This design was run with modified .lib files in place of the original ASAP7 PDK's. Gate delays, capacitances and power were changed (see the excerpt below), so these are not the results of the original ASAP7. The PDK's .lef, .gds and wire RC files are unchanged.

`src/rtl/uart_buffered.sv`:
```
// Buffered UART: TX/RX FIFOs around 8N1-style serial framing.
// Optional parity bit enabled by defining UART_PARITY_EN.
module uart_buffered #(
    parameter int CLK_DIV   = 434,
    parameter int DATA_BITS = 8,
    parameter int FIFO_AW   = 4,
    parameter int STOP_BITS = 1
`ifdef UART_PARITY_EN
    ,
    parameter int PARITY_ODD = 0
`endif
) (
    input  logic                 clk,
    input  logic                 rst,
    input  logic [DATA_BITS-1:0] tx_data,
    input  logic                 tx_wr,
    output logic                 tx_full,
    output logic                 tx_busy,
    output logic [DATA_BITS-1:0] rx_data,
    input  logic                 rx_rd,
    output logic                 rx_empty,
    output logic                 rx_overflow,
    output logic                 rx_frame_err,
    output logic                 rx_parity_err,
    output logic                 TX,
    input  logic                 RX
);

    localparam int DEPTH = 1 << FIFO_AW;
    localparam logic [FIFO_AW:0] FULL_CNT = (FIFO_AW+1)'(DEPTH);
    localparam logic [15:0] DIV_M1  = 16'(CLK_DIV - 1);
    localparam logic [15:0] HALF_M1 = 16'(CLK_DIV / 2 - 1);
    localparam logic [3:0]  LAST_DB = 4'(DATA_BITS - 1);
    localparam logic [3:0]  LAST_SB = 4'(STOP_BITS - 1);

    typedef enum logic [2:0] {
        S_IDLE, S_START, S_DATA, S_PARITY, S_STOP
    } state_t;

    logic [DATA_BITS-1:0] r_txf_mem [DEPTH];
    logic [FIFO_AW-1:0]   r_txf_wp, r_txf_rp;
    logic [FIFO_AW:0]     r_txf_cnt;
    logic                 w_tx_push, w_tx_pop;
    logic [DATA_BITS-1:0] w_tx_head;

    state_t               r_tx_st;
    logic [15:0]          r_tx_cnt;
    logic [3:0]           r_tx_bit;
    logic [DATA_BITS-1:0] r_tx_sh;
    logic                 r_tx;
`ifdef UART_PARITY_EN
    logic                 r_tx_par;
`endif

    assign tx_full   = (r_txf_cnt == FULL_CNT);
    assign w_tx_push = tx_wr && !tx_full;
    assign w_tx_pop  = (r_tx_st == S_IDLE) && (r_txf_cnt != '0);
    assign w_tx_head = r_txf_mem[r_txf_rp];
    assign tx_busy   = (r_txf_cnt != '0) || (r_tx_st != S_IDLE);
    assign TX        = r_tx;

    always_ff @(posedge clk) begin
        if (w_tx_push) r_txf_mem[r_txf_wp] <= tx_data;
    end

    always_ff @(posedge clk) begin
        if (rst) begin
            r_txf_wp  <= '0;
            r_txf_rp  <= '0;
            r_txf_cnt <= '0;
        end else begin
            if (w_tx_push) r_txf_wp <= r_txf_wp + 1'b1;
            if (w_tx_pop)  r_txf_rp <= r_txf_rp + 1'b1;
            if (w_tx_push && !w_tx_pop)      r_txf_cnt <= r_txf_cnt + 1'b1;
            else if (!w_tx_push && w_tx_pop) r_txf_cnt <= r_txf_cnt - 1'b1;
        end
    end

    always_ff @(posedge clk) begin
        if (rst) begin
            r_tx_st  <= S_IDLE;
            r_tx_cnt <= '0;
            r_tx_bit <= '0;
            r_tx_sh  <= '0;
            r_tx     <= 1'b1;
`ifdef UART_PARITY_EN
            r_tx_par <= 1'b0;
`endif
        end else begin
            case (r_tx_st)
                S_IDLE: begin
                    r_tx     <= 1'b1;
                    r_tx_cnt <= '0;
                    if (w_tx_pop) begin
                        r_tx_sh <= w_tx_head;
                        r_tx    <= 1'b0;
                        r_tx_st <= S_START;
`ifdef UART_PARITY_EN
                        r_tx_par <= (^w_tx_head) ^ (PARITY_ODD != 0);
`endif
                    end
                end
                S_START: begin
                    if (r_tx_cnt == DIV_M1) begin
                        r_tx_cnt <= '0;
                        r_tx_bit <= '0;
                        r_tx     <= r_tx_sh[0];
                        r_tx_st  <= S_DATA;
                    end else r_tx_cnt <= r_tx_cnt + 1'b1;
                end
                S_DATA: begin
                    if (r_tx_cnt == DIV_M1) begin
                        r_tx_cnt <= '0;
                        if (r_tx_bit == LAST_DB) begin
                            r_tx_bit <= '0;
`ifdef UART_PARITY_EN
                            r_tx    <= r_tx_par;
                            r_tx_st <= S_PARITY;
`else
                            r_tx    <= 1'b1;
                            r_tx_st <= S_STOP;
`endif
                        end else begin
                            r_tx_bit <= r_tx_bit + 1'b1;
                            r_tx_sh  <= r_tx_sh >> 1;
                            r_tx     <= r_tx_sh[1];
                        end
                    end else r_tx_cnt <= r_tx_cnt + 1'b1;
                end
                S_PARITY: begin
                    if (r_tx_cnt == DIV_M1) begin
                        r_tx_cnt <= '0;
                        r_tx     <= 1'b1;
                        r_tx_st  <= S_STOP;
                    end else r_tx_cnt <= r_tx_cnt + 1'b1;
                end
                S_STOP: begin
                    if (r_tx_cnt == DIV_M1) begin
                        r_tx_cnt <= '0;
                        if (r_tx_bit == LAST_SB) r_tx_st <= S_IDLE;
                        else r_tx_bit <= r_tx_bit + 1'b1;
                    end else r_tx_cnt <= r_tx_cnt + 1'b1;
                end
                default: r_tx_st <= S_IDLE;
            endcase
        end
    end

    logic                 r_rx_s1, r_rx_s2, r_rx_s3;
    state_t               r_rx_st;
    logic [15:0]          r_rx_cnt;
    logic [3:0]           r_rx_bit;
    logic [DATA_BITS-1:0] r_rx_sh;
    logic                 r_rx_push, r_rx_ferr;
`ifdef UART_PARITY_EN
    logic                 r_rx_pbad, r_rx_perr;
`endif

    always_ff @(posedge clk) begin
        if (rst) begin
            r_rx_s1 <= 1'b1;
            r_rx_s2 <= 1'b1;
            r_rx_s3 <= 1'b1;
        end else begin
            r_rx_s1 <= RX;
            r_rx_s2 <= r_rx_s1;
            r_rx_s3 <= r_rx_s2;
        end
    end

    // Edge detect in IDLE also holds off re-arming while the line stays low.
    always_ff @(posedge clk) begin
        if (rst) begin
            r_rx_st   <= S_IDLE;
            r_rx_cnt  <= '0;
            r_rx_bit  <= '0;
            r_rx_sh   <= '0;
            r_rx_push <= 1'b0;
            r_rx_ferr <= 1'b0;
`ifdef UART_PARITY_EN
            r_rx_pbad <= 1'b0;
            r_rx_perr <= 1'b0;
`endif
        end else begin
            r_rx_push <= 1'b0;
            r_rx_ferr <= 1'b0;
`ifdef UART_PARITY_EN
            r_rx_perr <= 1'b0;
`endif
            case (r_rx_st)
                S_IDLE: begin
                    r_rx_cnt <= '0;
                    if (r_rx_s3 && !r_rx_s2) r_rx_st <= S_START;
                end
                S_START: begin
                    if (r_rx_cnt == HALF_M1) begin
                        r_rx_cnt <= '0;
                        r_rx_bit <= '0;
                        r_rx_st  <= r_rx_s2 ? S_IDLE : S_DATA;
                    end else r_rx_cnt <= r_rx_cnt + 1'b1;
                end
                S_DATA: begin
                    if (r_rx_cnt == DIV_M1) begin
                        r_rx_cnt <= '0;
                        r_rx_sh  <= {r_rx_s2, r_rx_sh[DATA_BITS-1:1]};
                        if (r_rx_bit == LAST_DB) begin
                            r_rx_bit <= '0;
`ifdef UART_PARITY_EN
                            r_rx_st <= S_PARITY;
`else
                            r_rx_st <= S_STOP;
`endif
                        end else r_rx_bit <= r_rx_bit + 1'b1;
                    end else r_rx_cnt <= r_rx_cnt + 1'b1;
                end
                S_PARITY: begin
                    if (r_rx_cnt == DIV_M1) begin
                        r_rx_cnt <= '0;
                        r_rx_st  <= S_STOP;
`ifdef UART_PARITY_EN
                        r_rx_pbad <= r_rx_s2 ^ (^r_rx_sh) ^ (PARITY_ODD != 0);
`endif
                    end else r_rx_cnt <= r_rx_cnt + 1'b1;
                end
                S_STOP: begin
                    if (r_rx_cnt == DIV_M1) begin
                        r_rx_cnt <= '0;
                        r_rx_st  <= S_IDLE;
                        if (!r_rx_s2) r_rx_ferr <= 1'b1;
`ifdef UART_PARITY_EN
                        else if (r_rx_pbad) r_rx_perr <= 1'b1;
`endif
                        else r_rx_push <= 1'b1;
                    end else r_rx_cnt <= r_rx_cnt + 1'b1;
                end
                default: r_rx_st <= S_IDLE;
            endcase
        end
    end

    logic [DATA_BITS-1:0] r_rxf_mem [DEPTH];
    logic [FIFO_AW-1:0]   r_rxf_wp, r_rxf_rp;
    logic [FIFO_AW:0]     r_rxf_cnt;
    logic                 r_rx_ovf;
    logic                 w_rx_full, w_rx_pop, w_rx_wr;

    assign rx_empty  = (r_rxf_cnt == '0);
    assign w_rx_full = (r_rxf_cnt == FULL_CNT);
    assign w_rx_pop  = rx_rd && !rx_empty;
    assign w_rx_wr   = r_rx_push && (!w_rx_full || w_rx_pop);
    assign rx_data   = rx_empty ? '0 : r_rxf_mem[r_rxf_rp];
    assign rx_overflow  = r_rx_ovf;
    assign rx_frame_err = r_rx_ferr;
`ifdef UART_PARITY_EN
    assign rx_parity_err = r_rx_perr;
`else
    assign rx_parity_err = 1'b0;
`endif

    always_ff @(posedge clk) begin
        if (w_rx_wr) r_rxf_mem[r_rxf_wp] <= r_rx_sh;
    end

    always_ff @(posedge clk) begin
        if (rst) begin
            r_rxf_wp  <= '0;
            r_rxf_rp  <= '0;
            r_rxf_cnt <= '0;
            r_rx_ovf  <= 1'b0;
        end else begin
            if (w_rx_wr)  r_rxf_wp <= r_rxf_wp + 1'b1;
            if (w_rx_pop) r_rxf_rp <= r_rxf_rp + 1'b1;
            if (w_rx_wr && !w_rx_pop)      r_rxf_cnt <= r_rxf_cnt + 1'b1;
            else if (!w_rx_wr && w_rx_pop) r_rxf_cnt <= r_rxf_cnt - 1'b1;
            if (w_rx_pop) r_rx_ovf <= 1'b0;
            else if (r_rx_push && w_rx_full) r_rx_ovf <= 1'b1;
        end
    end

endmodule

```
`config.mk`:
```
export PLATFORM = asap7
export DESIGN_NAME = uart_buffered
export DESIGN_NICKNAME = d
export VERILOG_FILES = /design/src/rtl/uart_buffered.sv
export SDC_FILE = /design/constraint.sdc
export NUM_CORES = 1
export LEC_CHECK = 0
export BUFFER_PORTS_ARGS = -buffer_cell BUFx2_ASAP7_75t_R
export CELL_PAD_IN_SITES_DETAIL_PLACEMENT = 0
export CELL_PAD_IN_SITES_GLOBAL_PLACEMENT = 1
export CORE_MARGIN = 2
export CORE_UTILIZATION = 46
export CORNER = WC
export DETAILED_ROUTE_END_ITERATION = 10
export PLACE_DENSITY = 0.82
export SLEW_MARGIN = 10
export SYNTH_ARGS = -nofsm -noshare
export SYNTH_HDL_FRONTEND = slang
export SYNTH_SLANG_ARGS = --single-unit
export WC_NLDM_LIB_FILES = /design/modified/asap7sc7p5t_AO_RVT_SS_nldm_211120.lib /design/modified/asap7sc7p5t_INVBUF_RVT_SS_nldm_220122.lib /design/modified/asap7sc7p5t_OA_RVT_SS_nldm_211120.lib /design/modified/asap7sc7p5t_SIMPLE_RVT_SS_nldm_211120.lib /design/modified/asap7sc7p5t_SEQ_RVT_SS_nldm_220123.lib
```
`constraint.sdc`:
```
# times in ps, capacitances in fF
create_clock -name clk -period 375 [get_ports clk]
set_input_delay 37.5 -clock clk [delete_from_list [all_inputs] [get_ports clk]]
set_output_delay 37.5 -clock clk [all_outputs]
set_load 1 [all_outputs]
```
`asap7_excerpts/config.mk`:
```
# Some lines of asap7/config.mk
# The design's config.mk overrides what is set with ?=.
export DONT_USE_CELLS          = *x1p*_ASAP7* *xp*_ASAP7*
export DONT_USE_CELLS          += SDF* ICG*
export MIN_ROUTING_LAYER       ?= M2
export MIN_CLK_ROUTING_LAYER   ?= M4
export MAX_ROUTING_LAYER       ?= M7
```
`asap7_excerpts/tech.lef`:
```
# Some lines of asap7/lef/asap7_tech_1x_201209.lef
LAYER M2
  TYPE ROUTING ;
  DIRECTION HORIZONTAL ;
  WIDTH 0.018 ;
  PITCH 0.045 0.036 ;
END M2
LAYER M3
  TYPE ROUTING ;
  DIRECTION VERTICAL ;
  PITCH 0.036 ;
  WIDTH 0.018 ;
END M3
LAYER M4
  TYPE ROUTING ;
  DIRECTION HORIZONTAL ;
  PITCH 0.048 ;
  WIDTH 0.024 ;
END M4
LAYER M5
  TYPE ROUTING ;
  DIRECTION VERTICAL ;
  PITCH 0.048 ;
  WIDTH 0.024 ;
END M5
LAYER M6
  TYPE ROUTING ;
  DIRECTION HORIZONTAL ;
  PITCH 0.064 ;
  WIDTH 0.032 ;
END M6
LAYER M7
  TYPE ROUTING ;
  DIRECTION VERTICAL ;
  PITCH 0.064 ;
  WIDTH 0.032 ;
  TYPE ROUTING ;
  DIRECTION VERTICAL ;
END M7
# Some lines of asap7/lef/asap7sc7p5t_28_R_1x_220121a.lef
SITE asap7sc7p5t
  CLASS CORE ;
  SIZE 0.054 BY 0.270 ;
END asap7sc7p5t
```
`asap7_excerpts/setRC.tcl`:
```
# Some lines of asap7/setRC.tcl
# Resistance in kohm and capacitance in fF, per um of wire. Final timing uses extracted values instead.
set_layer_rc -layer M2 -resistance 4.62311E-02 -capacitance 1.84542E-01
set_layer_rc -layer M3 -resistance 3.63251E-02 -capacitance 1.53955E-01
set_layer_rc -layer M4 -resistance 2.03083E-02 -capacitance 1.89434E-01
set_layer_rc -layer M5 -resistance 1.93005E-02 -capacitance 1.71593E-01
set_layer_rc -layer M6 -resistance 1.18619E-02 -capacitance 1.76146E-01
set_layer_rc -layer M7 -resistance 1.25311E-02 -capacitance 1.47030E-01
set_wire_rc -signal -resistance 3.23151E-02 -capacitance 1.73323E-01
set_wire_rc -clock -resistance 5.13971E-02 -capacitance 1.44549E-01
```
`asap7_excerpts/modified/cells.lib`:
```
/* modified .lib (not the original values) */
/* Excerpt of the modified library that the flow read. Cells: for some kinds of gate, the type with
   the most total area after synthesis of run 1. Some cells of the worst setup path after layout of
   run 1 are included. Some of that path's arcs have their delay table, with only the index points
   near the path's slews and loads. Further tables are examples, with their first few index points
   only. Units and nominal conditions, the same in each file, are given once. Everything else is
   left out. */
/* /design/modified/asap7sc7p5t_AO_RVT_SS_nldm_211120.lib (modified) */
library (asap7sc7p5t_AO_RVT_SS_nldm_211120) {
  delay_model : table_lookup;
  capacitive_load_unit (1,ff);
  leakage_power_unit : "1pW";
  time_unit : "1ps";
  voltage_unit : "1V";
  nom_voltage : 0.63;
  lu_table_template (delay_template_7x7_x1) {
    variable_1 : input_net_transition;
    variable_2 : total_output_net_capacitance;
  }
  power_lut_template (power_template_7x7_x1) {
    variable_1 : input_transition_time;
    variable_2 : total_output_net_capacitance;
  }
  cell (AO21x1_ASAP7_75t_R) {
    area : 0.08748;
    leakage_power () {
      value : 622.272;
    }
    pin (Y) {
      direction : output;
      function : "(A1 * A2) + (B)";
      max_capacitance : 46.08;
      timing () {
        related_pin : "A1";
        timing_sense : positive_unate;
        timing_type : combinational;
        cell_rise (delay_template_7x7_x1) {
          index_1 ("5, 10");
          index_2 ("0.72, 1.44, 2.88");
          values ( \
            "14.2276, 17.2552, 22.8331", \
            "14.9557, 17.985, 23.5622" \
          );
        }
      }
      internal_power () {
        related_pin : "B";
        when : "(!A1 * !A2)";
        rise_power (power_template_7x7_x1) {
          index_1 ("5, 10");
          index_2 ("0.72, 1.44");
          values ( \
            "0.075962, 0.0784539", \
            "0.0737616, 0.07635" \
          );
        }
      }
    }
    pin (A1) {
      direction : input;
      capacitance : 0.576247;
    }
    pin (A2) {
      direction : input;
      capacitance : 0.591642;
    }
    pin (B) {
      direction : input;
      capacitance : 0.592638;
    }
  }
}
/* /design/modified/asap7sc7p5t_INVBUF_RVT_SS_nldm_220122.lib (modified) */
library (asap7sc7p5t_INVBUF_RVT_SS_nldm_211120) {
  lu_table_template (delay_template_7x7_x1) {
    variable_1 : input_net_transition;
    variable_2 : total_output_net_capacitance;
  }
  cell (BUFx12f_ASAP7_75t_R) {
    area : 0.26244;
    pin (Y) {
      direction : output;
      function : "A";
      max_capacitance : 368.64;
      timing () {
        related_pin : "A";
        timing_sense : positive_unate;
        timing_type : combinational;
        cell_fall (delay_template_7x7_x1) {
          index_1 ("20, 40, 80");
          index_2 ("11.52, 23.04");
          values ( \
            "28.3099, 33.359", \
            "34.3353, 39.4166", \
            "43.1687, 48.4966" \
          );
        }
      }
    }
    pin (A) {
      direction : input;
      capacitance : 2.17579;
    }
  }
  cell (BUFx2_ASAP7_75t_R) {
    area : 0.0729;
    leakage_power () {
      value : 754.36;
    }
    pin (Y) {
      direction : output;
      function : "A";
      max_capacitance : 92.16;
    }
    pin (A) {
      direction : input;
      capacitance : 0.5065;
    }
  }
  cell (BUFx6f_ASAP7_75t_R) {
    area : 0.1458;
    pin (Y) {
      direction : output;
      function : "A";
      max_capacitance : 184.32;
      timing () {
        related_pin : "A";
        timing_sense : positive_unate;
        timing_type : combinational;
        cell_fall (delay_template_7x7_x1) {
          index_1 ("20, 40, 80");
          index_2 ("2.88, 5.76, 11.52");
          values ( \
            "25.0631, 28.0075, 32.9191", \
            "31.0493, 34.0137, 38.8996", \
            "39.864, 43.0513, 48.2288" \
          );
        }
      }
    }
    pin (A) {
      direction : input;
      capacitance : 1.11924;
    }
  }
  cell (INVx1_ASAP7_75t_R) {
    area : 0.04374;
    leakage_power () {
      value : 297.006;
    }
    pin (Y) {
      direction : output;
      function : "!A";
      max_capacitance : 46.08;
      timing () {
        related_pin : "A";
        timing_sense : negative_unate;
        timing_type : combinational;
        cell_rise (delay_template_7x7_x1) {
          index_1 ("5, 10, 20");
          index_2 ("0.72, 1.44");
          values ( \
            "5.96162, 8.77398", \
            "7.0233, 9.85506", \
            "9.126, 12.0173" \
          );
        }
      }
    }
    pin (A) {
      direction : input;
      capacitance : 0.625067;
    }
  }
}
/* /design/modified/asap7sc7p5t_OA_RVT_SS_nldm_211120.lib (modified) */
library (asap7sc7p5t_OA_RVT_SS_nldm_211120) {
  lu_table_template (delay_template_7x7_x1) {
    variable_1 : input_net_transition;
    variable_2 : total_output_net_capacitance;
  }
  cell (OA211x2_ASAP7_75t_R) {
    area : 0.11664;
    leakage_power () {
      value : 808.099;
    }
    pin (Y) {
      direction : output;
      function : "(A1 * B * C) + (A2 * B * C)";
      max_capacitance : 92.16;
      timing () {
        related_pin : "A2";
        timing_sense : positive_unate;
        timing_type : combinational;
        cell_fall (delay_template_7x7_x1) {
          index_1 ("10, 20");
          index_2 ("1.44, 2.88");
          values ( \
            "32.0042, 35.9182", \
            "33.5698, 37.4746" \
          );
        }
      }
    }
    pin (A1) {
      direction : input;
      capacitance : 0.547547;
    }
    pin (A2) {
      direction : input;
      capacitance : 0.582498;
    }
    pin (B) {
      direction : input;
      capacitance : 0.44158;
    }
    pin (C) {
      direction : input;
      capacitance : 0.453939;
    }
  }
}
/* /design/modified/asap7sc7p5t_SIMPLE_RVT_SS_nldm_211120.lib (modified) */
library (asap7sc7p5t_SIMPLE_RVT_SS_nldm_211120) {
  lu_table_template (delay_template_7x7_x1) {
    variable_1 : input_net_transition;
    variable_2 : total_output_net_capacitance;
  }
  power_lut_template (power_template_7x7_x1) {
    variable_1 : input_transition_time;
    variable_2 : total_output_net_capacitance;
  }
  cell (AND3x1_ASAP7_75t_R) {
    area : 0.08748;
    leakage_power () {
      value : 603.12;
    }
    pin (Y) {
      direction : output;
      function : "(A * B * C)";
      max_capacitance : 46.08;
      timing () {
        related_pin : "B";
        timing_sense : positive_unate;
        timing_type : combinational;
        cell_fall (delay_template_7x7_x1) {
          index_1 ("5, 10, 20");
          index_2 ("1.44, 2.88, 5.76");
          values ( \
            "19.7338, 25.4288, 36.4226", \
            "21.0956, 26.8063, 37.8054", \
            "23.9554, 29.6749, 40.679" \
          );
        }
      }
    }
    pin (A) {
      direction : input;
      capacitance : 0.609021;
    }
    pin (B) {
      direction : input;
      capacitance : 0.567358;
    }
    pin (C) {
      direction : input;
      capacitance : 0.566481;
    }
  }
  cell (FAx1_ASAP7_75t_R) {
    area : 0.20412;
    leakage_power () {
      value : 1120.89;
    }
    pin (CON) {
      direction : output;
      function : "(!A * !B) + (!A * !CI) + (!B * !CI)";
      max_capacitance : 46.08;
      timing () {
        related_pin : "A";
        timing_sense : negative_unate;
        timing_type : combinational;
        cell_rise (delay_template_7x7_x1) {
          index_1 ("5, 10");
          index_2 ("0.72, 1.44, 2.88");
          values ( \
            "19.7364, 26.0503, 38.5719", \
            "20.8893, 27.2224, 39.7741" \
          );
        }
      }
    }
    pin (SN) {
      direction : output;
      function : "(A * B * !CI) + (A * !B * CI) + (!A * B * CI) + (!A * !B * !CI)";
      max_capacitance : 46.08;
    }
    pin (A) {
      direction : input;
      capacitance : 1.54691;
    }
    pin (B) {
      direction : input;
      capacitance : 1.69259;
    }
    pin (CI) {
      direction : input;
      capacitance : 1.28441;
    }
  }
  cell (NAND2x1_ASAP7_75t_R) {
    area : 0.08748;
    leakage_power () {
      value : 693.532;
    }
    pin (Y) {
      direction : output;
      function : "(!A) + (!B)";
      max_capacitance : 46.08;
      timing () {
        related_pin : "A";
        timing_sense : negative_unate;
        timing_type : combinational;
        cell_rise (delay_template_7x7_x1) {
          index_1 ("5, 10, 20");
          index_2 ("0.72, 1.44, 2.88");
          values ( \
            "12.8318, 16.9005, 24.8667", \
            "14.2412, 18.345, 26.3441", \
            "17.2739, 21.3527, 29.3521" \
          );
        }
      }
      internal_power () {
        related_pin : "B";
        rise_power (power_template_7x7_x1) {
          index_1 ("5, 10, 20");
          index_2 ("0.72, 1.44");
          values ( \
            "0.133157, 0.137322", \
            "0.127688, 0.132904", \
            "0.123442, 0.126255" \
          );
        }
      }
    }
    pin (A) {
      direction : input;
      capacitance : 1.02664;
    }
    pin (B) {
      direction : input;
      capacitance : 1.02613;
    }
  }
  cell (NOR2x1_ASAP7_75t_R) {
    area : 0.08748;
    leakage_power () {
      value : 730.366;
    }
    pin (Y) {
      direction : output;
      function : "(!A * !B)";
      max_capacitance : 46.08;
      timing () {
        related_pin : "A";
        timing_sense : negative_unate;
        timing_type : combinational;
        cell_rise (delay_template_7x7_x1) {
          index_1 ("5, 10, 20");
          index_2 ("0.72, 1.44, 2.88");
          values ( \
            "13.2475, 17.6651, 26.4038", \
            "14.798, 19.2483, 28.023", \
            "17.4821, 21.9657, 30.7938" \
          );
        }
      }
    }
    pin (A) {
      direction : input;
      capacitance : 0.883793;
    }
    pin (B) {
      direction : input;
      capacitance : 0.898315;
    }
  }
  cell (OR3x1_ASAP7_75t_R) {
    area : 0.08748;
    leakage_power () {
      value : 901.305;
    }
    pin (Y) {
      direction : output;
      function : "(A) + (B) + (C)";
      max_capacitance : 46.08;
      timing () {
        related_pin : "C";
        timing_sense : positive_unate;
        timing_type : combinational;
        cell_fall (delay_template_7x7_x1) {
          index_1 ("5, 10, 20");
          index_2 ("0.72, 1.44");
          values ( \
            "34.5069, 38.9262", \
            "35.4266, 39.8502", \
            "37.0318, 41.4486" \
          );
        }
      }
    }
    pin (A) {
      direction : input;
      capacitance : 0.609589;
    }
    pin (B) {
      direction : input;
      capacitance : 0.567102;
    }
    pin (C) {
      direction : input;
      capacitance : 0.567681;
    }
  }
  cell (TIELOx1_ASAP7_75t_R) {
    area : 0.04374;
    leakage_power () {
      value : 1.14404;
    }
    pin (L) {
      direction : output;
      function : "0";
    }
  }
  cell (XNOR2x2_ASAP7_75t_R) {
    area : 0.16038;
    leakage_power () {
      value : 2328.77;
    }
    pin (Y) {
      direction : output;
      function : "(A * B) + (!A * !B)";
      max_capacitance : 92.16;
      timing () {
        related_pin : "A";
        timing_sense : positive_unate;
        timing_type : combinational;
        when : "B";
        cell_rise (delay_template_7x7_x1) {
          index_1 ("5, 10");
          index_2 ("1.44, 2.88");
          values ( \
            "27.392, 32.4472", \
            "28.5288, 33.5858" \
          );
        }
      }
    }
    pin (A) {
      direction : input;
      capacitance : 0.748819;
    }
    pin (B) {
      direction : input;
      capacitance : 0.712797;
    }
  }
}
/* /design/modified/asap7sc7p5t_SEQ_RVT_SS_nldm_220123.lib (modified) */
library (asap7sc7p5t_SEQ_RVT_SS_nldm_220123) {
  lu_table_template (delay_template_7x7) {
    variable_1 : input_net_transition;
    variable_2 : total_output_net_capacitance;
  }
  power_lut_template (passive_power_template_7x1) {
    variable_1 : input_transition_time;
  }
  cell (DFFHQNx1_ASAP7_75t_R) {
    area : 0.2916;
    leakage_power () {
      value : 1825.98;
    }
    pin (QN) {
      direction : output;
      function : "IQN";
      max_capacitance : 46.08;
    }
    pin (CLK) {
      direction : input;
      capacitance : 0.37071;
      internal_power () {
        when : "(!D * !QN)";
        fall_power (passive_power_template_7x1) {
          index_1 ("5, 10, 20");
          values ( \
            "0.446789, 0.444707, 0.440651" \
          );
        }
      }
    }
    pin (D) {
      direction : input;
      capacitance : 0.435523;
    }
    ff (IQN,IQNN) {
      clocked_on : "CLK";
      next_state : "!D";
    }
  }
  cell (DFFHQNx3_ASAP7_75t_R) {
    area : 0.32076;
    pin (QN) {
      direction : output;
      function : "IQN";
      max_capacitance : 92.16;
      timing () {
        related_pin : "CLK";
        timing_sense : non_unate;
        timing_type : rising_edge;
        cell_fall (delay_template_7x7) {
          index_1 ("10, 20");
          index_2 ("2.88, 5.76");
          values ( \
            "64.4299, 71.6619", \
            "66.5132, 73.7342" \
          );
        }
      }
    }
    pin (CLK) {
      direction : input;
      capacitance : 0.371403;
    }
    pin (D) {
      direction : input;
      capacitance : 0.435783;
    }
    ff (IQN,IQNN) {
      clocked_on : "CLK";
      next_state : "!D";
    }
  }
}
```
(results with the modified .lib)
=== Word-level counts from Yosys, hierarchy flattened ===
Memory sizes are Yosys's and may differ from the RTL's. A register that Yosys moved wholly into a read port is not among the register bits.
Cells that the tools add are included.

* Output and inout port bits: 15
* Input bits: 13
* Memories kept: 2
* Register bits: 95
* Logic and storage cells: 168
* Memory bits (writable): 256

{| class="wikitable"
|+ Memory list
! name !! words !! bits a word !! rd ports !! clocked after memory_dff !! wr ports !! RTL line !! RTL
|-
| r_rxf_mem || 16 || 8 || 1 || 1 || 1 || 241 || <nowiki>logic [DATA_BITS-1:0] r_rxf_mem [DEPTH];</nowiki>
|-
| r_txf_mem || 16 || 8 || 1 || 1 || 1 || 40 || <nowiki>logic [DATA_BITS-1:0] r_txf_mem [DEPTH];</nowiki>
|}

* Muxes and demuxes: 56
* Add/subtract/negate cells: 12
* Bitwise operators: 2
* Equal/unequal tests: 30
* Reductions and logical operators: 45

{| class="wikitable"
|+ Operator list
! kind !! number
|-
| $mux 16 || 3
|-
| $mux 4 || 12
|-
| $pmux 16 s3 || 1
|-
| $mux 3 || 13
|-
| $add 16x1->16 const B || 2
|-
| $eq 16x9->1 const B || 2
|-
| $mux 8 || 4
|-
| $pmux 16 s2 || 1
|-
| $ne 2x2->1 const B || 15
|-
| $pmux 3 s5 || 2
|-
| $add 4x1->4 const B || 6
|-
| $mux 5 || 4
|-
| $eq 16x8->1 const B || 1
|-
| $pmux 8 s2 || 1
|-
| $eq 3x2->1 const B || 4
|-
| $pmux 4 s3 || 1
|-
| $mux 1 || 11
|-
| $add 5x1->5 const B || 2
|-
| $eq 5x5->1 const B || 2
|-
| $logic_and 1x1->1 || 10
|-
| $reduce_bool 2->1 || 5
|-
| $sub 5x1->5 const B || 2
|-
| $reduce_bool 3->1 || 3
|-
| $eq 4x3->1 const B || 2
|-
| 22 further kinds || 36
|}

=== Longest topological paths before layout ===
Gate-level depths: netlist of run 1.

* Depth in word-level cells: 9
* Depth in mapped cells: 12
* Depth with buffers taken out: 11

=== Worst setup path before layout of run 1 ===
No wires, ideal clock.

* Path kind: reg2reg
* Start: register r_tx_st[2]
* End: register r_txf_cnt[3]
* Period minus slack after synthesis: 410.5 ps
* Arrival time: 394.7 ps
* Path buffers: 1
* Setup time: 15.8 ps
* Stages on the path, launching flop included: 12
* Slack: -35.5 ps
* Required time: 359.2 ps
* Cell sequence: DFFHQNx1 > BUFx2 > NAND3x1 > OR2x2 > NAND2x1 > FAx1 > INVx1 > FAx1 > NAND2x1 > OAI22x1 > XNOR2x2 > AND2x2

* Longest elaborated chain between the ends: 5
* Elaborated cells between the ends (all ways): 7
* Classes of those cells: mux: 1; reduce/logical: 6

{| class="wikitable"
|+ RTL lines
! what !! RTL line !! RTL
|-
| start: declaration || 46 || <nowiki>state_t r_tx_st;</nowiki>
|-
| start signal: assignment || 81 || <nowiki>r_tx_st <= S_IDLE;</nowiki>
|-
| start signal: assignment || 97 || <nowiki>r_tx_st <= S_START;</nowiki>
|-
| start signal: assignment || 108 || <nowiki>r_tx_st <= S_DATA;</nowiki>
|-
| $logic_not 3->1 (*) || 57 || <nowiki>assign w_tx_pop = (r_tx_st == S_IDLE) && (r_txf_cnt != '0);</nowiki>
|-
| $logic_and 1x1->1 (*) || 57 ||
|-
| $logic_not 1->1 || 74 || <nowiki>if (w_tx_push && !w_tx_pop) r_txf_cnt <= r_txf_cnt + 1'b1;</nowiki>
|-
| $logic_and 1x1->1 || 74 ||
|-
| $mux 5 / $reduce_bool 2->1 (equally long branches) || -- ||
|-
| end signal: assignment || 74 ||
|-
| end signal: assignment || 75 || <nowiki>else if (!w_tx_push && w_tx_pop) r_txf_cnt <= r_txf_cnt - 1'b1;</nowiki>
|-
| end: declaration || 42 || <nowiki>logic [FIFO_AW:0] r_txf_cnt;</nowiki>
|}

Mark *: on every way between the ends. The rest lies on a longest branch, timed or not.
A chain may end at the register's enable or synchronous reset.

=== The excerpt's cells in the synthesized netlist of run 1 ===
{| class="wikitable"
|+ Cells by type
! cell !! number !! area (µm²)
|-
| DFFHQNx1 || 359 || 104.684
|-
| NAND2x1 || 212 || 18.546
|-
| AO21x1 || 180 || 15.746
|-
| AND3x1 || 159 || 13.909
|-
| OA211x2 || 117 || 13.647
|-
| NOR2x1 || 149 || 13.035
|-
| BUFx2 || 143 || 10.425
|-
| INVx1 || 151 || 6.605
|-
| OR3x1 || 74 || 6.474
|-
| XNOR2x2 || 22 || 3.528
|-
| FAx1 || 3 || 0.612
|-
| TIELOx1 || 1 || 0.044
|-
| types not in the excerpt (24) || 392 || 43.040
|-
| total || 1962 || 250.295
|}

=== Cell delays on the worst setup path of the routed design of run 1 ===
Loads are pin plus wire capacitance. Wire resistance can move a delay away from a plain table lookup.

* Path kind: reg2out
* Clock arrival at the launching flip-flop: 111.0 ps

{| class="wikitable"
|+ Arcs
! cell !! pins !! transitions !! input wire delay (ps) !! input transition (ps) !! fanout !! load (fF) !! cell delay (ps)
|-
| DFFHQNx3 || CLK -> QN || rise -> fall || 0.0 || 18.1 || 3 || 5.14 || 71.7
|-
| BUFx12f || A -> Y || fall -> fall || 0.1 || 36.2 || 7 || 13.93 || 31.8
|-
| BUFx6f || A -> Y || fall -> fall || 6.0 || 27.1 || 8 || 6.07 || 30.2
|-
| OA211x2 || A2 -> Y || fall -> fall || 0.4 || 15.6 || 1 || 1.27 || 32.4
|-
| OR3x1 || C -> Y || fall -> fall || 0.2 || 15.0 || 1 || 0.74 || 36.3
|-
| AND3x1 || B -> Y || fall -> fall || 0.1 || 16.8 || 1 || 1.89 || 24.7
|-
| OA21x2 || A1 -> Y || fall -> fall || 0.4 || 19.6 || 1 || 0.66 || 23.6
|-
| BUFx2 || A -> Y || fall -> fall || 0.1 || 8.8 || 1 || 1.21 || 24.5
|}

* Arrival time: 393.7 ps
* Required time: 337.5 ps
* Slack: -56.2 ps

(results with the modified .lib)
==> results of run 1 <==
==> synthesized netlist by cell type, types with 3 or more instances <==
library cell	instances	area share
AOI21x1	98	0.046
INVx1	151	0.026
AND2x2	70	0.024
OR3x1	74	0.026
AOI22x1	7	0.0041
OAI21x1	9	0.0042
NAND3x1	3	0.0019
AND3x1	159	0.056
DFFHQNx1	359	0.42
AOI221x1	7	0.0057
AO32x1	13	0.0061
BUFx3	8	0.0028
BUFx2	143	0.042
AO21x1	180	0.063
XOR2x2	9	0.0058
OR2x2	13	0.0045
NOR3x1	4	0.0026
OR5x1	7	0.0033
NAND2x1	212	0.074
NOR2x1	149	0.052
XNOR2x2	22	0.014
FAx1	3	0.0024
OA211x2	117	0.055
AND5x1	5	0.0023
OR4x1	16	0.0065
AND4x1	15	0.0061
OA21x2	98	0.040
==> metrics by stage <==
| step | cell area [sq um] | power, mW | hold WS [ps] | utilization |
|---|---|---|---|---|
| after floorplan | 250.5 | 2.021 | 40.94 | - |
| after global placement | 254.4 | 2.157 | 41.92 | 0.4762 |
| after detailed placement | 254.4 | 2.163 | 41.27 | 0.4762 |
| after CTS | 266.2 | 2.899 | 0.9203 | 0.4983 |
| after global routing | 267.0 | 2.992 | 0.6961 | 0.4999 |
| final | 267.0 | 2.908 | 3.561 | 0.4999 |
==> registers in the layout, summed over array words and instances (netlist names), 3 cells and up, named ones only <==
register,count
r_tx_bit,4
r_rx_cnt,16
r_txf_mem,128
r_txf_wp,4
r_rx_sh,8
r_txf_rp,4
r_rxf_rp,4
r_rx_st,3
r_txf_cnt,5
r_rxf_wp,4
r_rx_bit,4
r_rxf_mem,128
r_rxf_cnt,5
r_tx_st,3
r_tx_sh,8
r_tx_cnt,16
==> layout make-up <==
class,instances,area (sq um),area share
Timing Repair Buffer,144,13.84,0.05182
Clock inverter,7,0.7582,0.002839
Tie cell,1,0.04374,0.0001638
Inverter,151,6.634,0.02484
Sequential cell,359,104.7,0.3922
Tap cell,170,4.957,0.01856
Multi-Input combinational cell,1300,128.0,0.4795
Clock buffer,30,8.019,0.03003
==> logic make-up after synthesis <==
kind of cell	share of synthesized area
AND/OR/NAND/NOR	0.2609
AO/OA/AOI/OAI	0.2265
buffers and inverters	0.07083
XOR/XNOR	0.01986
other	0.0001748
adder cells (fa/ha/maj)	0.003495
flip-flops	0.4182
==> worst max-delay path, delay by kind of cell (launching register included) <==
family	cells	cell delay, ps
AOI/OAI and AO/OA	2	56
buffers and inverters	3	87
DFF	1	72
and+or+nand+nor	2	61
==> power groups by stage <==
stage                     Sequential, mW  Combinational (mW)  Clock, mW
after floorplan                     1.16               0.865          0
after global placement              1.17               0.984          0
after detailed placement            1.17               0.990          0
after CTS                           1.15                1.02      0.729
after global routing                1.15                1.09      0.754
final                               1.15                1.04      0.723
==> worst max-delay path by stage <==
stage,to,depth (start not counted)
finish,rx_data[6],7
global route,rx_data[1],8
CTS,rx_data[5],8
detailed placement,r_txf_cnt[3],10
global placement,r_txf_cnt[3],10
floorplan,r_txf_cnt[3],11
==> timing repair <==
item                                    4_1_cts  5_1_grt
cloned                                        2        2
endpoints found under the setup margin        8        9
hold buffers                                 13        0
endpoints found under the hold margin       135        0
pin swaps                                     3        6
gates resized for setup                      26       15
setup buffers                                 4        0
==> layer usage <==
metal	share of wire	vias to the layer above	wire length, microns
M7	0	-	0
M6	0	0	0
M5	0.014	0	70
M4	0.070	63	340
M3	0.48	667	2337
M2	0.43	9341	2102
M1	-	6664	-
==> results.md, run 1 <==
* Detail Placement HPWL at 3267 microns
* Io pins at 28
* Hold path cells at 3
* M2 Use GR at 0.1914
* Fin. Hold Viols at 0
* Fmax at 2319 MHz
* Mapped Area at 250.3 sq um
* Sequential share of power at 0.394
* CP Max Fanout at 8
* Non-Filler Instances at approximately 2200
* Vias per cell at 7.741
* Core footprint at 534.1 sq um
* Flop-to-flop setup slack at 11 ps
* Fin. max-slew vios at 0
* GRT Util Overall at 0.07633
* WL final at 4850 microns
* Clock power share at 0.248
* Worst ir drop on vdd at roughly 4000 uV
* Crit Path Category: reg -> out
* Final Skew at 11.44 ps
* Slew @ Worst Pin at 186.5 ps
* Mean post-synth cell area at 0.1276 sq um
* Synth Register Bits at ~360
* Critical R2R Launch: r_txf_cnt[2]
* Total Die Area at 746.7 sq um
* Skew-Pair Late Insertion Delay at 113 ps
* Lkg Pwr at around 1700 nW
* Fin crit share at 1.150
* Chip height at 27.33 microns
* Cells after synthesis at 1962
* Crit-path cells: BUFx12f > BUFx6f > OA211x2 > OR3x1 > AND3x1 > OA21x2 > BUFx2
* Unrepaired setup endpoints after global routing: true
* Power density cells at approximately 11000 mW/mm^2
* GPL Wtd Cong at about 0.57
* Ys async rst share at 0
* Share of post-route cells with drive strength above 1 at 0.2631
* R2r endpoint: r_txf_cnt[3]
* Post-route minimum period at 431.2 ps
* Seq/Total Area, Yosys at 0.4182
* M3 Track Usage GR at 0.1540
* Largest net degree at the start of global routing at 37
* HP Start: tx_data[3]
* Routed via count at 16735
* Hold Path Sink: r_txf_mem[6][3]
* Fillers at around 2600
* Clock slew at reported path FFs at around 22 ps
* Commonest non-fill, non-tap cells in the layout: DFFHQNx1 (357), NAND2x1 (211), AO21x1 (180)
* Outcome: finished with violations
* Gate power share at 0.357
* Max-cap violations at 0
* Slew HR at 0.4173
* WP data arrival at 394 ps
* Violations in the final reports: negative setup slack
* Placed cells at 2104
* Pre-CTS setup slack at 20.41 ps
* Synthesized Nets at 1978
* # setup viols final at 8
* WL per Instance at roughly 2.2 microns
* Synthesis-to-layout area growth at 6.687%
* Buffers on Ports at 26
* Number of global-route vias before repair at 15192
* Worst Hold Class: in -> reg
* Most common cell after layout, fill and taps aside: DFFHQNx1
* Crit end category: primary output
* Post-route antenna net violation count at 0
* Num CTS Buffers at 21
* Overflow after GRT at 0
* Yosys cell types at 36
* M4 usage at 0.01289
* Setup tns final at -429.6 ps
* Final #Nets at 1994
* R2R cell count at 10
* Initial DRC count at 400
* Initial Util at 0.4686
* CTS tree: done
* Diode count at 0
* Max stage delay on crit path at roughly 72 ps
* CTS Root Cell: BUFx8
* Die X at 27.33 microns
* First-pass GRT wire length at 7616 microns
* Yosys Warn Count at 1
* Switching share of power at 0.2915
* Critical path's slowest cell: DFFHQNx3
* # H-tree levels at 1
* Sink Count at 359
* Synth Flop Type: DFFHQNx1
* Switch Pwr at 847.7 uW
* DRC at 0
* Worst Path Required at between 300 and 400 ps
* Final WS setup at -56.18 ps
* Rows at 85
* Startpoint types: flop
* Power Internal at 2.058 mW
* GRT Max-Usage Layer: M2
* First-pass DRT Iterations at 4
* Max clock buf depth at 3
(Power assumes the default switching activity.)
==> run 2, diff against run 1 <==
Settings changed: GPL_TIMING_DRIVEN set to 0, SKIP_LAST_GASP set to 1.
(results with the modified .lib)
==> results.md, run 2 (same netlist as run 1, synthesis figures left out) <==
* Post-route minimum period at 439.4 ps
* Cell family with the largest share of critical-path delay: buffers and inverters
* Synthesis-to-layout area growth at 7.835%
* Slew HR at 0.5257
* Top Registers: r_rxf_mem (128), r_txf_mem (128)
* Startpoint types: flop
* Pre-CTS setup slack at -23.26 ps
* WL final at approximately 5500 microns
* Rows at 85
* Core footprint at between 500 and 600 sq um
* Final Power at 2.929 mW
* CTS Root Cell: BUFx8
* Most common cell after layout, fill and taps aside: DFFHQNx1
* Max stage delay on crit path at 59 ps
* Vias per cell at between 7 and 8
* First-pass DRT Iterations at 4
* Hold path cells at 6
* Share of post-route cells with drive strength above 1 at 0.2875
* Worst path most repeated cell: BUFx6f
* Crit-path cells: BUFx6f > BUFx6f > NAND2x1 > OA211x2 > OR3x1 > AND3x1 > OA21x2 > BUFx2
* Final WS setup at -64.39 ps
* Max-cap violations at 0
* Lkg Pwr at 1682 nW
* First-pass GRT wire length at 8332 microns
* Power density cells at 10850 mW/mm^2
* Die X at 27.33 microns
* Clock slew at reported path FFs at 20 ps
* Fin crit share at 1.172
* Diode count at 0
* Max clock buf depth at 3
* Chip height at 27.33 microns
* Worst Hold Class: in -> reg
* Post-route antenna net violation count at 0
* Largest net degree at the start of global routing at 25
* Sink Count at 359
* R2R cell count at 7
* Outcome: finished with violations
* Initial Util at 0.4686
* Critical path buffers and inverters at 3
* Fillers at 2742
* GPL Wtd Cong at 0.5862
* # setup viols final at 8
* Final Skew at between 10 and 15 ps
* Fin. Hold Viols at 0
* Crit Path Category: reg -> out
* Fin util at 0.5053
* Detail Placement HPWL at 3941 microns
* Total Die Area at 746.7 sq um
* CTS tree: done
* Unrepaired setup endpoints after global routing: true
* Worst ir drop on vdd at 4551 uV
* Final #Nets at 2061
* WL per Instance at between 2 and 2.5 microns
* # H-tree levels at 1
* Num CTS Buffers at 21
* Violations in the final reports: negative setup slack
* Initial DRC count at 459
* Fmax at 2276 MHz
* Routed via count at 17450
* WP data arrival at 402 ps
* Stages on worst setup path at 8
* Commonest non-fill, non-tap cells in the layout: DFFHQNx1 (359), NAND2x1 (210), BUFx2 (183)
* Slew @ Worst Pin at 151.8 ps
* Critical path's slowest cell: DFFHQNx1
* DRC at 0
* Worst Path Required at 338 ps
* CP Max Fanout at 10
* Io pins at 28
* Skew-Pair Late Insertion Delay at 111 ps
* Number of global-route vias before repair at 15319
* Fin. max-slew vios at 0
* Overflow after GRT at 0
* Buffers on Ports at 25
* Crit end category: primary output
* GRT Util Overall at 0.08661
[run 2: area by class of cell]
| cell class | instances | area, sq um | area share |
|---|---|---|---|
| Buffer | 151 | 12.50 | 0.04629 |
| Clock buffer | 30 | 7.815 | 0.02895 |
| Clock inverter | 7 | 0.4520 | 0.001675 |
| Inverter | 151 | 6.605 | 0.02447 |
| Multi-Input combinational cell | 1300 | 128.5 | 0.4759 |
| Sequential cell | 359 | 104.7 | 0.3879 |
| Tap cell | 170 | 4.957 | 0.01837 |
| Tie cell | 1 | 0.04374 | 0.0001621 |
| Timing Repair Buffer | 60 | 4.403 | 0.01631 |
[run 2: worst min-delay path, delay by kind of cell]
family                 cells  cell delay, ps
AOI/OAI and AO/OA          1              11
buffers and inverters      3              51
and+or+nand+nor            2              28
[run 2: path summary, 6_finish.rpt]
check / slack [ps] / from / to
max: -64 / flop / rx_data[3]
min: 8 / tx_wr / r_txf_wp[1]
max reg2reg: 6 / r_txf_cnt[2] / r_txf_mem[15][6]
min reg2reg: 38 / r_rx_s1 / r_rx_s2
[run 2: power by group]
group	switching [mW]	internal, mW
clock	0.279	0.425
sequential	0.0769	1.06
combinational	0.525	0.559
total	0.882	2.05
[run 2: per-stage QoR]
stage | area, sq um | hold WS (ps) | std cells | TNS [ps]
CTS | 268.2 | 5.339 | 2218 | -499.5
global route | 269.9 | 6.205 | 2229 | -605.1
global placement | 257.3 | 41.17 | 2157 | -18.59
floorplan | 250.5 | 40.94 | 1962 | 0
finish | 269.9 | 7.586 | 2229 | -487.4
detailed placement | 257.3 | 41.19 | 2157 | -26.92
[run 2: layer usage]
| layer | share of wire | routed length (microns) | up-vias | track usage |
|---|---|---|---|---|
| M1 | - | - | 6798 | - |
| M2 | 0.41 | 2250 | 9708 | 0.2102 |
| M3 | 0.49 | 2723 | 866 | 0.1814 |
| M4 | 0.080 | 443 | 78 | 0.01346 |
| M5 | 0.016 | 90 | 0 | 0.01196 |
| M6 | 0 | 0 | 0 | 0 |
| M7 | 0 | 0 | - | 0 |
[run 2: what timing repair did]
item | in CTS | in global routing
pin swaps | 3 | 2
gates cloned | 0 | 1
setup endpoints to repair | 10 | 16
endpoints found under the hold margin | 58 | 0
hold buffers | 22 | 0
gates resized for setup | 35 | 16
setup buffers | 2 | 10
==> run 3, diff against run 2 <==
Settings changed: BUFFER_PORTS_ARGS -buffer_cell BUFx2_ASAP7_75t_R to not set, DONT_BUFFER_PORTS set to 1.
(results with the modified .lib)
==> results.md, run 3 (same netlist as run 1, synthesis figures left out) <==
* WP data arrival at ~380 ps
* Synthesis-to-layout area growth at 7.718%
* Die X at 27.33 microns
* Power density cells at ~11000 mW/mm^2
* M3 Track Usage GR at 0.1813
* Routed via count at roughly 17000
* Total Die Area at 746.7 sq um
* M4 usage at 0.01518
* DRC at 0
* Clock slew at reported path FFs at between 15 and 20 ps
* Overflow after GRT at 0
* Fmax at roughly 2400 MHz
* Initial Util at 0.4686
* First-pass DRT Iterations at 4
* Vias per cell at 7.823
* Post-route minimum period at approximately 420 ps
* Worst Path Required at 338 ps
* Worst Hold Class: in -> reg
* WL per Instance at 2.519 microns
* Crit Path Category: reg -> out
* Slew @ Worst Pin at 149.2 ps
* Buffers on Ports at 0
* Fin. max-slew vios at 0
* Post-route antenna net violation count at 0
* Critical path buffers and inverters at 2
* WL final at 5610 microns
* Max stage delay on crit path at 58 ps
* Critical path's slowest cell: DFFHQNx1
* Rows at 85
* Max-cap violations at 0
* Crit-path cells: BUFx6f > BUFx6f > NAND2x1 > OA211x2 > OR3x1 > AND3x1 > OA21x2
* Commonest non-fill, non-tap cells in the layout: DFFHQNx1 (359), NAND2x1 (211), BUFx2 (183)
* Flop-to-flop setup slack at 6 ps
* Chip height at 27.33 microns
* Lkg Pwr at 1674 nW
* Io pins at 28
* Fin. Hold Viols at 0
* Detail Placement HPWL at 3957 microns
* Sink Count at 359
* R2R cell count at 10
* GRT Util Overall at 0.08814
* Slew HR at 0.5337
* Unrepaired setup endpoints after global routing: true
* Violations in the final reports: negative setup slack
* Pre-CTS setup slack at -22.54 ps
* Worst path most repeated cell: BUFx6f
* Number of global-route vias before repair at approximately 15000
* Top Registers: r_rxf_mem (128), r_txf_mem (128)
* GRT Max-Usage Layer: M2
* Diode count at 0
* Final Skew at about 11 ps
* GPL Wtd Cong at 0.6005
* Startpoint types: flop
* HP Start: tx_data[0]
* Stages on worst setup path at 7
* Skew-Pair Late Insertion Delay at around 110 ps
* Largest net degree at the start of global routing at 24
* M2 Use GR at 0.2171
* Critical R2R Launch: r_txf_cnt[3]
* # H-tree levels at 1
* Crit end category: primary output
* Final #Nets at 2060
* Most common cell after layout, fill and taps aside: DFFHQNx1
* Core footprint at 534.1 sq um
* CP Max Fanout at 10
* Final Power at roughly 2.9 mW
* Share of post-route cells with drive strength above 1 at 0.2868
* Max clock buf depth at 3
* R2r endpoint: r_txf_cnt[4]
* CTS tree: done
* Cell family with the largest share of critical-path delay: simple AND/OR/NAND/NOR gates
* Final WS setup at -40.93 ps
* Initial DRC count at 494
* Fin crit share at 1.109
* Outcome: finished with violations
* First-pass GRT wire length at 8479 microns
* Worst ir drop on vdd at 4344 uV
* CTS Root Cell: BUFx8
* # setup viols final at 8
* Num CTS Buffers at 21
* Worst setup path end: rx_data[0]
==> run 3: cell types whose count changed in the layout (fill, tap and decap cells not counted), sizes merged <==
cell,previous run,this run
BUF,241,242
INV,158,154
CKINVDC,0,1
==> run 3: cell type report <==
cell class              count  area, sq um
fillers                  2679        264.5
inverters                 151        6.605
clock buffers              32        8.004
well taps                 170        4.957
plain buffers             151        12.01
clock inverters             4       0.5103
tie cells                   1      0.04374
flip-flops and latches    359        104.7
multi-input cells        1300        128.5
repair buffers             59        4.345
==> run 3: worst min-delay path: stages <==
cell    delay (ps)
BUFx2           20
BUFx2           29
AO21x1          18
BUFx2           22
==> run 3: worst min path at each step <==
stage,to,cells after the start,slack (ps)
2_1_floorplan,r_rx_s2,1,41
6_report,r_txf_mem[3][0],4,6
3_5_place_dp,r_rx_s2,1,42
3_3_place_gp,r_rx_s2,1,41
5_1_grt,r_txf_mem[3][0],4,2
4_1_cts,r_txf_mem[3][4],4,0.9
==> run 3: timing repair <==
action / 4_1_cts / 5_1_grt
resized for setup: 33 / 12
gates cloned: 0 / 1
hold buffers: 43 / 1
setup buffers: 5 / 9
endpoints found under the setup margin: 10 / 22
pin swaps: 3 / 0
endpoints found under the hold margin: 159 / 1
==> run 3: routing by layer <==
layer / vias to the layer above / wire (microns)
M1: 6795 / -
M2: 9655 / 2286
M3: 895 / 2762
M4: 74 / 467
M5: 2 / 93
M6: 0 / 0
M7: - / 0
==> run 3: power breakdown <==
group / total (mW) / switching (mW) / internal (mW)
combinational: 1.07 / 0.524 / 0.543
clock: 0.712 / 0.281 / 0.432
sequential: 1.14 / 0.0767 / 1.06
==> run 3: through the flow <==
stage	instance area, sq um	hold slack (ps)	util	cells	TNS [ps]
6_report	269.6	6.246	0.5048	2227	-301.9
5_1_grt	269.6	2.233	0.5048	2227	-390.9
4_1_cts	268.3	0.8927	0.5024	2216	-316.0
3_5_place_dp	255.5	41.58	0.4783	2132	-23.03
3_3_place_gp	255.5	41.02	0.4783	2132	-20.12
2_1_floorplan	250.5	40.94	-	1962	0
